$ cat config.mk
export PLATFORM = asap7
export DESIGN_NAME = score_bcd_display
export DESIGN_NICKNAME = d
export VERILOG_FILES = /design/src/rtl/whack_pkg.sv /design/src/rtl/bin2bcd_seq.sv /design/src/rtl/score_bcd_display.sv
export SDC_FILE = /design/constraint.sdc
export NUM_CORES = 1
export LEC_CHECK = 0
export ABC_AREA = 1
export ABC_CLOCK_PERIOD_IN_PS = 370
export BUFFER_PORTS_ARGS = -buffer_cell BUFx2_ASAP7_75t_R
export CAP_MARGIN = 20
export CORE_ASPECT_RATIO = 1.25
export CORE_UTILIZATION = 50
export CORNER = TC
export CTS_BUF_LIST = BUFx4_ASAP7_75t_R BUFx8_ASAP7_75t_R
export CTS_CLUSTER_DIAMETER = 20
export CTS_CLUSTER_SIZE = 24
export DETAILED_ROUTE_END_ITERATION = 6
export GPL_TIMING_DRIVEN = 1
export PLACE_DENSITY = 0.76
export REMOVE_ABC_BUFFERS = 1
export SYNTH_ARGS = -nofsm -noshare
export SYNTH_HDL_FRONTEND = slang
export SYNTH_HIERARCHICAL = 1
export SYNTH_MINIMUM_KEEP_SIZE = 0
export SYNTH_SLANG_ARGS = --single-unit
$ cat constraint.sdc
# times in ps, capacitances in fF
create_clock -name clk -period 370 [get_ports clk]
set_input_delay 92.5 -clock clk [delete_from_list [all_inputs] [get_ports clk]]
set_output_delay 92.5 -clock clk [all_outputs]
set_load 2 [all_outputs]
$ cat src/rtl/whack_pkg.sv
// Shared types and constants for the score display slice: converter
// state encoding, active-low 7-segment glyphs and the digit count.
package whack_pkg;

    localparam int NUM_DIGITS = 3;

    typedef enum logic [1:0] {
        IDLE  = 2'd0,
        SHIFT = 2'd1,
        DONE  = 2'd2
    } conv_state_e;

    localparam logic [6:0] SEG_0     = 7'h40;
    localparam logic [6:0] SEG_1     = 7'h79;
    localparam logic [6:0] SEG_2     = 7'h24;
    localparam logic [6:0] SEG_3     = 7'h30;
    localparam logic [6:0] SEG_4     = 7'h19;
    localparam logic [6:0] SEG_5     = 7'h12;
    localparam logic [6:0] SEG_6     = 7'h02;
    localparam logic [6:0] SEG_7     = 7'h78;
    localparam logic [6:0] SEG_8     = 7'h00;
    localparam logic [6:0] SEG_9     = 7'h10;
    localparam logic [6:0] SEG_A     = 7'h08;
    localparam logic [6:0] SEG_B     = 7'h03;
    localparam logic [6:0] SEG_C     = 7'h46;
    localparam logic [6:0] SEG_D     = 7'h21;
    localparam logic [6:0] SEG_E     = 7'h06;
    localparam logic [6:0] SEG_F     = 7'h0E;
    localparam logic [6:0] SEG_BLANK = 7'h7F;

    // Map a nibble to its active-low hex glyph (a..g on bits 0..6).
    function automatic logic [6:0] hex_to_seg(input logic [3:0] value);
        logic [6:0] glyph;
        case (value)
            4'h0:    glyph = SEG_0;
            4'h1:    glyph = SEG_1;
            4'h2:    glyph = SEG_2;
            4'h3:    glyph = SEG_3;
            4'h4:    glyph = SEG_4;
            4'h5:    glyph = SEG_5;
            4'h6:    glyph = SEG_6;
            4'h7:    glyph = SEG_7;
            4'h8:    glyph = SEG_8;
            4'h9:    glyph = SEG_9;
            4'hA:    glyph = SEG_A;
            4'hB:    glyph = SEG_B;
            4'hC:    glyph = SEG_C;
            4'hD:    glyph = SEG_D;
            4'hE:    glyph = SEG_E;
            default: glyph = SEG_F;
        endcase
        return glyph;
    endfunction

endpackage

$ cat src/rtl/bin2bcd_seq.sv
// Sequential 8-bit binary to 3-digit BCD converter (double dabble),
// one shift-and-adjust iteration per clock, eight iterations per value.
module bin2bcd_seq
    import whack_pkg::*;
(
    input  logic        clk,
    input  logic        rst_n,
    input  logic        start,
    input  logic [7:0]  bin,
    output logic        busy,
    output logic        done,
    output logic [11:0] bcd
);

    conv_state_e state_q, state_d;
    logic [19:0] shift_q, shift_d;
    logic [2:0]  count_q, count_d;

    // One double-dabble step: bump every BCD nibble >= 5 by 3, then shift left.
    function automatic logic [19:0] dabble_step(input logic [19:0] s);
        logic [19:0] adj;
        adj = s;
        for (int i = 0; i < NUM_DIGITS; i++) begin
            if (adj[8 + 4*i +: 4] >= 4'd5) begin
                adj[8 + 4*i +: 4] = adj[8 + 4*i +: 4] + 4'd3;
            end
        end
        return {adj[18:0], 1'b0};
    endfunction

    // Converter state, working shift register and iteration counter.
    always_ff @(posedge clk or negedge rst_n) begin
        if (!rst_n) begin
            state_q <= IDLE;
            shift_q <= '0;
            count_q <= '0;
        end else begin
            state_q <= state_d;
            shift_q <= shift_d;
            count_q <= count_d;
        end
    end

    // Next-state logic: load on start, iterate eight times, then present result.
    always_comb begin
        state_d = state_q;
        shift_d = shift_q;
        count_d = count_q;
        case (state_q)
            IDLE: begin
                if (start) begin
                    shift_d = {12'd0, bin};
                    count_d = '0;
                    state_d = SHIFT;
                end
            end
            SHIFT: begin
                shift_d = dabble_step(shift_q);
                count_d = count_q + 3'd1;
                if (count_q == 3'd7) begin
                    state_d = DONE;
                end
            end
            DONE: begin
                state_d = IDLE;
            end
            default: begin
                state_d = IDLE;
            end
        endcase
    end

    assign busy = (state_q != IDLE);
    assign done = (state_q == DONE);
    assign bcd  = shift_q[19:8];

endmodule

$ cat src/rtl/score_bcd_display.sv
// Score display controller: latches the game score, tracks the best score,
// converts the selected value to BCD and multiplexes it onto three
// active-low 7-segment digits with leading-zero blanking.
module score_bcd_display
    import whack_pkg::*;
#(
    parameter int unsigned SCAN_DIV = 1000
) (
    input  logic       clk,
    input  logic       rst_n,
    input  logic [7:0] score,
    input  logic       score_valid,
    input  logic       game_end,
    input  logic       show_high,
    output logic [6:0] seg,
    output logic       dp,
    output logic [2:0] digit_en,
    output logic [7:0] high_score,
    output logic       busy
);

    localparam logic [15:0] SCAN_LAST  = 16'(SCAN_DIV - 1);
    localparam logic [1:0]  DIGIT_LAST = 2'(NUM_DIGITS - 1);

    logic [7:0]  score_reg_q, score_reg_d;
    logic [7:0]  high_score_q, high_score_d;
    logic [11:0] display_q, display_d;
    logic        request_q, request_d;
    logic        game_end_prev_q;
    logic        show_high_prev_q;
    logic [15:0] presc_q, presc_d;
    logic [1:0]  digit_idx_q, digit_idx_d;
    logic [6:0]  seg_q, seg_d;
    logic        dp_q, dp_d;
    logic [2:0]  digit_en_q, digit_en_d;

    logic        conv_start;
    logic        conv_busy;
    logic        conv_done;
    logic [7:0]  conv_operand;
    logic [11:0] conv_bcd;
    logic [7:0]  compare_operand;
    logic        high_update;
    logic        request_set;

    assign conv_start      = request_q && !conv_busy;
    assign conv_operand    = show_high ? high_score_q : score_reg_q;
    assign compare_operand = score_valid ? score : score_reg_q;
    assign high_update     = game_end && !game_end_prev_q
                             && (compare_operand > high_score_q);
    assign request_set     = score_valid || (show_high != show_high_prev_q)
                             || high_update;

    bin2bcd_seq u_bin2bcd (
        .clk   (clk),
        .rst_n (rst_n),
        .start (conv_start),
        .bin   (conv_operand),
        .busy  (conv_busy),
        .done  (conv_done),
        .bcd   (conv_bcd)
    );

    // All controller state, including the registered display drive.
    always_ff @(posedge clk or negedge rst_n) begin
        if (!rst_n) begin
            score_reg_q      <= '0;
            high_score_q     <= '0;
            display_q        <= '0;
            request_q        <= 1'b0;
            game_end_prev_q  <= 1'b0;
            show_high_prev_q <= 1'b0;
            presc_q          <= '0;
            digit_idx_q      <= '0;
            seg_q            <= SEG_0;
            dp_q             <= 1'b1;
            digit_en_q       <= 3'b110;
        end else begin
            score_reg_q      <= score_reg_d;
            high_score_q     <= high_score_d;
            display_q        <= display_d;
            request_q        <= request_d;
            game_end_prev_q  <= game_end;
            show_high_prev_q <= show_high;
            presc_q          <= presc_d;
            digit_idx_q      <= digit_idx_d;
            seg_q            <= seg_d;
            dp_q             <= dp_d;
            digit_en_q       <= digit_en_d;
        end
    end

    // Score capture, best-score update, request collapsing and result write-back;
    // a new request in the same cycle the old one is consumed stays pending.
    always_comb begin
        score_reg_d  = score_valid ? score : score_reg_q;
        high_score_d = high_update ? compare_operand : high_score_q;
        display_d    = conv_done ? conv_bcd : display_q;
        request_d    = request_q;
        if (conv_start) begin
            request_d = 1'b0;
        end
        if (request_set) begin
            request_d = 1'b1;
        end
    end

    // Scan prescaler and digit index rotation units -> tens -> hundreds.
    always_comb begin
        presc_d     = presc_q + 16'd1;
        digit_idx_d = digit_idx_q;
        if (presc_q >= SCAN_LAST) begin
            presc_d     = '0;
            digit_idx_d = (digit_idx_q >= DIGIT_LAST) ? 2'd0 : digit_idx_q + 2'd1;
        end
    end

    // Glyph, decimal point and enable for the selected digit, with leading-zero blanking.
    always_comb begin
        seg_d      = hex_to_seg(display_q[3:0]);
        dp_d       = 1'b1;
        digit_en_d = 3'b110;
        case (digit_idx_q)
            2'd1: begin
                digit_en_d = 3'b101;
                seg_d      = (display_q[11:4] == 8'd0) ? SEG_BLANK
                                                       : hex_to_seg(display_q[7:4]);
            end
            2'd2: begin
                digit_en_d = 3'b011;
                seg_d      = (display_q[11:8] == 4'd0) ? SEG_BLANK
                                                       : hex_to_seg(display_q[11:8]);
            end
            default: begin
                digit_en_d = 3'b110;
                seg_d      = hex_to_seg(display_q[3:0]);
                dp_d       = !show_high;
            end
        endcase
    end

    assign seg        = seg_q;
    assign dp         = dp_q;
    assign digit_en   = digit_en_q;
    assign high_score = high_score_q;
    assign busy       = conv_busy;

endmodule

==> results of run 1 <==
[area by class of cell]
type / count / share of cell area [%]
Timing Repair Buffer: 43 / 4.03
Clock inverter: 4 / 0.292
Multi-Input combinational cell: 377 / 46.2
Clock buffer: 12 / 1.53
Sequential cell: 79 / 35.3
Tie cell: 79 / 4.08
Tap cell: 100 / 3.44
Inverter: 93 / 5.13
[worst max-delay path: stages (launching register included)]
cell and delay, ps:
DFFASRHQNx1 89, INVx1 41, BUFx2 32
[worst max-delay path by stage]
stage                               startpoint       endpoint  depth (start not counted)
after floorplan                    score_valid  high_score[0]                         11
after CTS                 u_bin2bcd/state_q[1]           busy                          2
final                            high_score[3]  high_score[3]                          2
after detailed placement           score_valid  high_score[1]                         12
after global placement             score_valid  high_score[7]                         12
after global routing             high_score[3]  high_score[3]                          2
[power groups by stage]
stage,clock (W),combinational [W],sequential (W)
after floorplan,0,0.000633,0.000397
after global placement,0,0.000722,0.000407
after detailed placement,0,0.000733,0.000409
after CTS,0.000151,0.000734,0.000403
after global routing,0.000159,0.000770,0.000409
final,0.000148,0.000730,0.000403
[flip-flops by register name, indices dropped and copies added (netlist names)]
signal             count
dp                     1
digit_idx_q            2
seg                    7
score_reg_q            8
u_bin2bcd/state_q      2
show_high_prev_q       1
u_bin2bcd/count_q      3
display_q             12
request_q              1
high_score             8
game_end_prev_q        1
presc_q               10
digit_en               3
u_bin2bcd/shift_q     20
[cells by family after synthesis]
kind of cell / count (synthesis)
XOR/XNOR: 9
other: 2
adder cells (fa/ha/maj): 1
buffers and inverters: 124
flip-flops: 79
AND/OR/NAND/NOR: 213
AO/OA/AOI/OAI: 154
[synthesized netlist by cell type, drive strengths merged, types with 3 or more instances]
cell type | instances | share of area [%]
DFFASRHQN | 79 | 39
OAI21 | 48 | 7.3
AO21 | 65 | 7.6
AND2 | 19 | 2.2
AND3 | 15 | 1.7
NOR3 | 3 | 0.63
BUF | 31 | 3.9
NAND2 | 70 | 8.9
AO221 | 3 | 0.57
NOR2 | 73 | 8.6
AO22 | 4 | 0.76
OA21 | 9 | 1.2
INV | 93 | 5.7
XOR2 | 7 | 1.5
NAND3 | 18 | 3.8
OA211 | 4 | 0.61
OR2 | 3 | 0.34
AOI21 | 16 | 2.4
OR3 | 9 | 1.0
[stage by stage]
step	setup TNS [ps]	power, W	worst slack, ps	util, %
6_report	0	0.00128	52.4	57.0
5_1_grt	0	0.00134	40.0	57.0
4_1_cts	0	0.00129	50.7	57.0
3_5_place_dp	-25.9	0.00114	-4.57	56.0
3_3_place_gp	0	0.00113	3.43	56.0
2_1_floorplan	0	0.00103	33.2	-
[routing by layer]
layer / up-vias / routed length, µm
M1: 1968 / -
M2: 2670 / 416
M3: 157 / 687
M4: 22 / 77
M5: 0 / 24
M6: 0 / 0
M7: - / 0
==> reports/metrics.yaml, run 1 <==
cts:
  cts_tree: "done"
  ctsHoldBuffers: 0
  cts-root-buf: "BUFx4"
  postCtsSetupBuffers: 0
  clk_path_buf_depth: 2
  insertion_delay_ps: 64
  numClockSinks: 79
  h-tree-depth: 3
  cts-resized-gates: 0
  numCtsBuffers: 9
  clk_pin_slew_worst_paths_ps: 25
global_route:
  grt_pass1_wl_um: 2070
  gr-usage-m2_pct: 15.2
  grt_pass1_vias: 4708
  m3_usage_pct: 17.8
  top_usage_layer: "M3"
  grt_overflow: 0
  grt_use_total_pct: 7.65
  grt_max_degree: 29
  use_m4_pct: 1.97
sta:
  period_minus_slack_ps: 318
  fmax_mhz: 3150
  rsz0062_at_grt: "no"
  timing.final.crit_share_pct: 85.8
  slew_headroom_pct: 56.1
  finalClockSkew_ps: 4.52
  setup_viol: 0
  holdWs_ps: 27.9
  slew_violations: 0
  worst_pin_slew_ps: 140
  finalHoldViolCount: 0
die:
  die_w_um: 13.1
  core_area_um2: 149
  initial_core_util_pct: 51.4
  die_h_um: 15.8
  die-area_um2: 207
  rows: 50
  io_pins: 33
synthesis:
  syn_avg_cell_area_um2: 0.131
  synth_adder_area_share_pct: 0.172
  synth_comb_area_leader: "simple AND/OR/NAND/NOR gates"
  ys_types: 40
  yosys.area_share.simple_pct: 27.6
  synth_cells: 582
  synth-seq-area-share_pct: 39.2
  mappedNetlistArea_um2: 76.5
  async_flop_share_pct: 100
  ys_seq_elements: 79
  synth-compound-area-share_pct: 21.5
  yosysWarningCount: 33
  synth_xor_area_share_pct: 1.91
  ys.flop_type: "DFFASRHQNx1"
run:
  cap_violations: 0
setup_path:
  end_kind: "output pin"
  path_max_fanout: 5
  r2r-start: "u_bin2bcd/state_q[1]"
  crit_type: "reg -> out"
  cp.arrival_ps: 225
  startpoint_type: "register"
  crit_required_ps: 278
  rr_worst_depth: 6
  r2r_setup_slack_ps: 59
  r2r_end: "u_bin2bcd/shift_q[4]"
pwr:
  p_leak_nw: 55.6
  p_sw_share_pct: 46.2
  intPower_w: 0.000689
  power.share.clock_pct: 11.5
  switchingPower_w: 0.000592
  pwr-share-comb_pct: 57.0
  max-vdd-ir-drop_mv: 5.09
  power.density_nw_per_um2: 15100
  power_frac_seq_pct: 31.5
layout:
  diodes: 0
  layout_common_cells: "85 x INVx1, 79 x DFFASRHQNx1, 79 x TIEHIx1"
  layout.area.seq_um2: 29.9
  area_growth_pct: 10.8
  drive_above_1_share_pct: 19.9
  multiInputGateArea_um2: 39.1
  final_cells: 787
  mostFrequentLayoutCell: "INVx1"
  stdcell_area_um2: 84.8
  fillerInstances: 793
  final_net_count: 695
hold_path:
  worstHoldStart: "game_end"
  whs_path_depth: 1
  min_path_type: "in -> reg"
  holdPathEnd: "game_end_prev_q"
placement:
  gp_congestion: 0.534
  place.detailed.hpwl_um: 981
  placed_area_um2: 83.2
  io_buffers: 32
  place_inst: 771
drt:
  firstDrtPassIters: 3
  initialDrtViolationCount: 48
  avgRoutedWirePerCell_um: 1.53
  viasPerCell: 6.12
  ant_nets: 0
  drt_wl_total_um: 1210
  vias: 4817
  drc: 0
outcome:
  status: "finished clean"
Power figures use the tool's default switching activity.
==> run 2, diff against run 1 <==
--- a/config.mk
+++ b/config.mk
@@ -16,3 +16,3 @@
 export CTS_CLUSTER_DIAMETER = 20
-export CTS_CLUSTER_SIZE = 24
+export CTS_CLUSTER_SIZE = 12
 export DETAILED_ROUTE_END_ITERATION = 6
@@ -21,2 +21,3 @@
 export REMOVE_ABC_BUFFERS = 1
+export SLEW_MARGIN = 0
 export SYNTH_ARGS = -nofsm -noshare
==> constraint.sdc (replaced) <==
# times in ps, capacitances in fF
create_clock -name clk -period 370 [get_ports clk]
set_input_delay 74 -clock clk [delete_from_list [all_inputs] [get_ports clk]]
set_output_delay 74 -clock clk [all_outputs]
set_load 2 [all_outputs]
==> run 2 against run 1 <==
  * Clock power rose by 3%
  * Clock-buffer cell count fell by 1
  * Sequential share of layout area rose by 0.12 points
  * Core utilization fell by 0.19 points
  * Fmax rose by 1.3%
  * Design area fell by 0.33%
  * Largest cell class unchanged
==> reports/metrics.yaml, run 2 (synthesized netlist as in run 1, its figures left out) <==
outcome:
  status: "finished clean"  # unchanged
drt:
  ant_nets: 0  # unchanged
  avgRoutedWirePerCell_um: 1.52  # was 1.53 µm
  firstDrtPassIters: 2  # was 3
  viasPerCell: 6.05  # was 6.12
  drt_wl_total_um: 1190  # was 1210 µm
  initialDrtViolationCount: 52  # was 48
  drc: 0  # unchanged
  vias: 4745  # was 4817
pwr:
  intPower_w: 0.000684  # was 0.000689 W
  p_leak_nw: 55.3  # was 55.6 nW
  switchingPower_w: 0.000599  # was 0.000592 W
  power.share.clock_pct: 11.8  # was 11.5%
  power.density_nw_per_um2: 15200  # was 15100 nW/µm²
  pwr-share-comb_pct: 56.8  # was 57.0%
  max-vdd-ir-drop_mv: 5.79  # was 5.09 mV
  power_frac_seq_pct: 31.4  # was 31.5%
  p_sw_share_pct: 46.7  # was 46.2%
placement:
  placed_area_um2: 82.9  # was 83.2 µm²
  io_buffers: 32  # unchanged
  place.detailed.hpwl_um: 959  # was 981 µm
  gp_congestion: 0.526  # was 0.534
  pre_cts_ws_ps: 3.15  # was -4.57 ps
setup_path:
  slowest_delay_ps: 84  # was 89 ps
  cp.arrival_ps: 361  # was 225 ps
  startpoint_type: "register"  # unchanged
  critPathBufInv: 1  # was 2
  crit_required_ps: 417  # was 278 ps
  path_max_fanout: 19  # was 5
  crit_type: "reg -> reg"  # was reg -> out
  cp_cell_sequence: "NAND2x1, NOR2x1, OAI21x1, INVx4, NOR2x1, AO21x2"  # was INVx1, BUFx2
  end_kind: "register"  # was output pin
  cp_common_cell: "NOR2x1"
  crit_family: "simple AND/OR/NAND/NOR gates"  # was flip-flops
  crit_path_top_delay_cell: "DFFASRHQNx1"  # unchanged
layout:
  regMostFlops: "u_bin2bcd/shift_q"  # unchanged
  stdcell_area_um2: 84.5  # was 84.8 µm²
  final_net_count: 692  # was 695
  diodes: 0  # unchanged
  largest_reg_flops: 20  # unchanged
  drive_above_1_share_pct: 19.6  # was 19.9%
  mostFrequentLayoutCell: "INVx1"  # unchanged
  fillerInstances: 792  # was 793
  area_growth_pct: 10.4  # was 10.8%
  layout.area.seq_um2: 29.9  # unchanged
  reg_top3: "u_bin2bcd/shift_q: 20 flops, display_q: 12 flops, presc_q: 10 flops"  # unchanged
  multiInputGateArea_um2: 39.1  # unchanged
  layout_common_cells: "85 x INVx1, 79 x DFFASRHQNx1, 79 x TIEHIx1"  # unchanged
global_route:
  grt_max_degree: 32  # was 29
  grt_pass1_wl_um: 2060  # was 2070 µm
  grt_overflow: 0  # unchanged
  grt_use_total_pct: 7.55  # was 7.65%
  grt_pass1_vias: 4696  # was 4708
die:
  io_pins: 33  # unchanged
  die_h_um: 15.8  # unchanged
  core_area_um2: 149  # unchanged
  die-area_um2: 207  # unchanged
  die_w_um: 13.1  # unchanged
  initial_core_util_pct: 51.4  # unchanged
  rows: 50  # unchanged
sta:
  timing.final.crit_share_pct: 84.8  # was 85.8%
  worst_pin_slew_ps: 145  # was 140 ps
  setup_slack_ps: 56.3  # was 52.4 ps
  finalHoldViolCount: 0  # unchanged
  period_minus_slack_ps: 314  # was 318 ps
  setup_viol: 0  # unchanged
  slew_violations: 0  # unchanged
  finalClockSkew_ps: 4.04  # was 4.52 ps
  tns_ps: 0  # unchanged
  slew_headroom_pct: 54.8  # was 56.1%
  rsz0062_at_grt: "no"  # unchanged
  fmax_mhz: 3190  # was 3150 MHz
cts:
  h-tree-depth: 3  # unchanged
  cts_tree: "done"  # unchanged
  numClockSinks: 79  # unchanged
  postCtsSetupBuffers: 0  # unchanged
  clk_path_buf_depth: 2  # unchanged
  clk_pin_slew_worst_paths_ps: 25  # about the same
  insertion_delay_ps: 63  # was 64 ps
  ctsHoldBuffers: 0  # unchanged
  cts-root-buf: "BUFx4"  # unchanged
  numCtsBuffers: 9  # unchanged
  cts-resized-gates: 0  # unchanged
hold_path:
  min_path_type: "in -> reg"  # unchanged
run:
  cap_violations: 0  # unchanged
-- run 2: metrics by stage --
stage	cells	utilization (%)	power (W)	hold slack, ps
after floorplan	628	-	0.00103	47.3
after detailed placement	768	55.7	0.00114	63.9
after global placement	768	55.7	0.00113	62.7
after global routing	784	56.8	0.00134	4.29
final	784	56.8	0.00128	8.78
after CTS	784	56.8	0.00129	7.06
-- run 2: routing by layer --
layer	vias to the layer above	global-route usage [%]	routed length, µm	share of wire (%)
M7	-	0	0	0
M2	2602	15.4	422	36
M5	0	2.11	25	2.1
M1	1962	-	-	-
M6	0	0	0	0
M4	22	1.61	67	5.6
M3	159	17.2	673	57
-- run 2: layout make-up --
| cell class | instances | area share, % |
|---|---|---|
| inverter | 93 | 5.14 |
| sequential | 79 | 35.5 |
| clock buffer | 11 | 1.42 |
| timing repair buffer | 40 | 3.66 |
| tap | 100 | 3.45 |
| clock inverter | 5 | 0.466 |
| multi-input combinational | 377 | 46.3 |
| tie | 79 | 4.09 |
-- run 2: worst paths after layout --
check	startpoint	depth (start not counted)	slack [ps]	to
setup / recovery	u_bin2bcd/state_q[1]	6	56	u_bin2bcd/shift_q[4]
hold / removal	game_end	1	9	game_end_prev_q
setup reg to reg	u_bin2bcd/state_q[1]	6	56	u_bin2bcd/shift_q[4]
hold reg to reg	u_bin2bcd/shift_q[11]	1	65	u_bin2bcd/shift_q[11]
max in group asynchronous	rst_n	2	244	score_reg_q[7]
min in group asynchronous	rst_n	1	31	u_bin2bcd/shift_q[12]
-- run 2: worst reg2reg max path: stages (launching register included) --
cell         delay, ps
DFFASRHQNx1         84
NAND2x1             45
NOR2x1              24
OAI21x1             56
INVx4               48
NOR2x1              21
AO21x2              20
-- run 2: power by group through the flow --
stage          sequential [W]  clock [W]  combinational (W)
5_1_grt              0.000408   0.000161           0.000768
4_1_cts              0.000402   0.000153           0.000732
6_report             0.000403   0.000152           0.000729
3_5_place_dp         0.000408          0           0.000731
3_3_place_gp         0.000407          0           0.000720
2_1_floorplan        0.000397          0           0.000633
==> run 3, diff against run 2 <==
ABC_AREA = 0   (was 1)
ABC_CLOCK_PERIOD_IN_PS = 250   (was 370)
PLACE_DENSITY = 0.79   (was 0.76)
clock period = 250 ps   (was 370 ps; I/O delays follow)
==> run 3 against run 2 <==
  * The run now ends with negative setup slack unresolved
  * Sequential power grew 49%
  * Routed wire length grew 6.0%
  * Cell count shrank 0.26%
  * Die area shrank 7.6%
  * Critical path type unchanged
==> reports/metrics.yaml, run 3 <==
outcome:
  status: "finished with violations"  # was finished clean
  violations: "negative setup slack"
drt:
  drt_wl_total_um: 1260  # was 1190 µm
  drc: 0  # unchanged
  avgRoutedWirePerCell_um: 1.61  # was 1.52 µm
  firstDrtPassIters: 4  # was 2
  vias: 5022  # was 4745
  viasPerCell: 6.42  # was 6.05
  ant_nets: 0  # unchanged
  initialDrtViolationCount: 131  # was 52
pwr:
  power.share.clock_pct: 10.7  # was 11.8%
  pwr-share-comb_pct: 59.5  # was 56.8%
  switchingPower_w: 0.000779  # was 0.000599 W
  max-vdd-ir-drop_mv: 9.25  # was 5.79 mV
  intPower_w: 0.00124  # was 0.000684 W
  power_frac_seq_pct: 29.7  # was 31.4%
  power.density_nw_per_um2: 24100  # was 15200 nW/µm²
  p_leak_nw: 62.2  # was 55.3 nW
  p_sw_share_pct: 38.5  # was 46.7%
hold_path:
  min_path_type: "in -> reg"  # unchanged
  holdPathEnd: "game_end_prev_q"  # unchanged
  whs_path_depth: 2  # was 1
  worstHoldStart: "game_end"  # unchanged
cts:
  clk_path_buf_depth: 2  # unchanged
  numCtsBuffers: 9  # unchanged
  h-tree-depth: 3  # unchanged
  clk_pin_slew_worst_paths_ps: 23  # was 25 ps
  cts_tree: "done"  # unchanged
  numClockSinks: 79  # unchanged
  cts-root-buf: "BUFx4"  # unchanged
  insertion_delay_ps: 62  # was 63 ps
die:
  die_h_um: 15.2  # was 15.8 µm
  core_area_um2: 136  # was 149 µm²
  die-area_um2: 191  # was 207 µm²
  rows: 48  # was 50
  die_w_um: 12.6  # was 13.1 µm
  initial_core_util_pct: 51.1  # was 51.4%
  io_pins: 33  # unchanged
synthesis:
  synth_top_area_share_pct: 42.9  # was 39.2%
  synth_common_cells: "79 x DFFASRHQNx1, 71 x INVx1, 56 x AO21x1"  # was 85 x INVx1, 79 x DFFASRHQNx1, 70 x NOR2x1
  ys.flop_type: "DFFASRHQNx1"  # unchanged
  ys_types: 39  # was 40
  yosysWarningCount: 33  # unchanged
  synth-seq-area-share_pct: 42.9  # was 39.2%
  async_flop_share_pct: 100  # unchanged
  synth_cells: 520  # was 582
  yosysMostFrequentCell: "DFFASRHQNx1"  # was INVx1
  syn_avg_cell_area_um2: 0.134  # was 0.131 µm²
  synth_area_leaders: "DFFASRHQNx1 43%, AO21x1 7.0%, INVx1 4.5%"  # was DFFASRHQNx1 39%, NOR2x1 8.0%, OAI21x1 7.3%
  synth_top_area_cell: "DFFASRHQNx1"  # unchanged
  mappedNetlistArea_um2: 69.7  # was 76.5 µm²
  ys_seq_elements: 79  # unchanged
placement:
  place.detailed.hpwl_um: 938  # was 959 µm
  pre_cts_ws_ps: -76.8  # was 3.15 ps
  gp_congestion: 0.537  # was 0.526
  place_inst: 748  # was 768
  io_buffers: 32  # unchanged
global_route:
  grt_use_total_pct: 8.04  # was 7.55%
  grt_pass1_wl_um: 2080  # was 2060 µm
  grt_pass1_vias: 4746  # was 4696
  grt_max_degree: 57  # was 32
  grt_overflow: 0  # unchanged
setup_path:
  r2r_end: "high_score[6]"  # was u_bin2bcd/shift_q[4]
  r2r_setup_slack_ps: -46  # was 56 ps
  crit_type: "reg -> reg"  # unchanged
  rr_worst_depth: 9  # was 6
  slowest_delay_ps: 69  # was 84 ps
  crit_path_top_delay_cell: "DFFASRHQNx1"  # unchanged
  critPathBufInv: 2  # was 1
  startpoint_type: "register"  # unchanged
  path_max_fanout: 4  # was 19
  cp.arrival_ps: 342  # was 361 ps
  end_kind: "register"  # unchanged
  crit_required_ps: 296  # was 417 ps
  cp_cell_sequence: "NAND2x1, OA21x2, XNOR2x2, AND4x1, BUFx3, AOI21x1, BUFx3, AO21x1, OA21x2"  # was NAND2x1, NOR2x1, OAI21x1, INVx4, NOR2x1, AO21x2
  crit_family: "compound AO/OA/AOI/OAI gates"  # was simple AND/OR/NAND/NOR gates
  r2r-start: "score_reg_q[4]"  # was u_bin2bcd/state_q[1]
sta:
  period_minus_slack_ps: 296  # was 314 ps
  worst_pin_slew_ps: 108  # was 145 ps
  fmax_mhz: 3380  # was 3190 MHz
  timing.final.crit_share_pct: 118  # was 84.8%
  setup_viol: 16  # was 0
  setup_slack_ps: -45.5  # was 56.3 ps
  slew_headroom_pct: 66.3  # was 54.8%
  finalHoldViolCount: 0  # unchanged
  rsz0062_at_grt: "yes"  # was no
  finalClockSkew_ps: 4.52  # was 4.04 ps
  slew_violations: 0  # unchanged
layout:
  area_growth_pct: 20.3  # was 10.4%
  final_cells: 782  # was 784
  layout_common_cells: "84 x BUFx3, 79 x DFFASRHQNx1, 79 x TIEHIx1"  # was 85 x INVx1, 79 x DFFASRHQNx1, 79 x TIEHIx1
  diodes: 0  # unchanged
  reg_top3: "u_bin2bcd/shift_q: 20 flops, display_q: 12 flops, presc_q: 10 flops"  # unchanged
  mostFrequentLayoutCell: "BUFx3"  # was INVx1
  final_net_count: 697  # was 692
  regMostFlops: "u_bin2bcd/shift_q"  # unchanged
  largest_reg_flops: 20  # unchanged
  drive_above_1_share_pct: 35.0  # was 19.6%
run:
  cap_violations: 0  # unchanged
## run 3: layout make-up
type	count	area, µm²
fill	678	52.6
multi-input combinational	320	32.4
sequential	79	29.9
timing repair buffer	121	10.4
tie	79	3.46
inverter	74	3.41
tap	96	2.80
clock buffer	12	1.37
clock inverter	1	0.0729
## run 3: per-layer routing
metal | part of all wire, % | vias to the layer above | wire length, µm | global-route usage (%)
M1 | - | 1980 | - | -
M5 | 1.5 | 0 | 19 | 1.82
M3 | 59 | 199 | 741 | 19.4
M7 | 0 | - | 0 | 0
M2 | 33 | 2824 | 412 | 15.3
M4 | 6.8 | 19 | 86 | 2.00
M6 | 0 | 0 | 0 | 0
## run 3: power groups by stage
stage	clock [W]	sequential (W)	combinational (W)
after floorplan	0	0.000658	0.000794
after global placement	0	0.000604	0.00113
after CTS	0.000219	0.000600	0.00116
after detailed placement	0	0.000608	0.00115
after global routing	0.000230	0.000610	0.00126
final	0.000217	0.000601	0.00120
## run 3: kinds of logic (layout without fill, tap and decap cells)
family,after synthesis,count (layout),synth area share (%)
other cells,2,79,0.125
flops,79,79,42.9
compound gates,151,151,22.8
buf+inv,119,208,10.7
fa+ha+maj,3,3,0.585
xor+xnor,15,15,3.45
simple gates,151,151,19.4
## run 3: how the worst max path moves through the flow
stage                   start            end  slack (ps)  cells past startpoint
6_report       score_reg_q[4]  high_score[6]         -46                      9
5_1_grt        score_reg_q[5]  high_score[1]         -52                      9
4_1_cts        score_reg_q[5]  high_score[2]         -43                      9
3_5_place_dp      score_valid  high_score[7]         -77                      9
3_3_place_gp      score_valid  high_score[6]         -70                      9
2_1_floorplan    display_q[9]         seg[0]         -61                      8
## run 3: timing repair
item / in CTS / in global routing
endpoints found under the hold margin: 1 / 0
gates resized for setup: 6 / 10
pin swaps: 21 / 10
endpoints found under the setup margin: 16 / 31
hold buffers: 1 / 0
setup buffers: 7 / 14
cloned: 0 / 1
## run 3: per-stage QoR
step	power, W	area, µm²	hold slack [ps]	setup TNS, ps	utilization, %
4_1_cts	0.00198	82.4	4.57	-422	60.4
3_5_place_dp	0.00175	80.2	57.4	-702	58.8
2_1_floorplan	0.00145	69.0	23.3	-1475	-
5_1_grt	0.00210	83.9	0.489	-561	61.5
6_report	0.00202	83.9	6.01	-436	61.5
3_3_place_gp	0.00173	80.2	56.6	-639	58.8
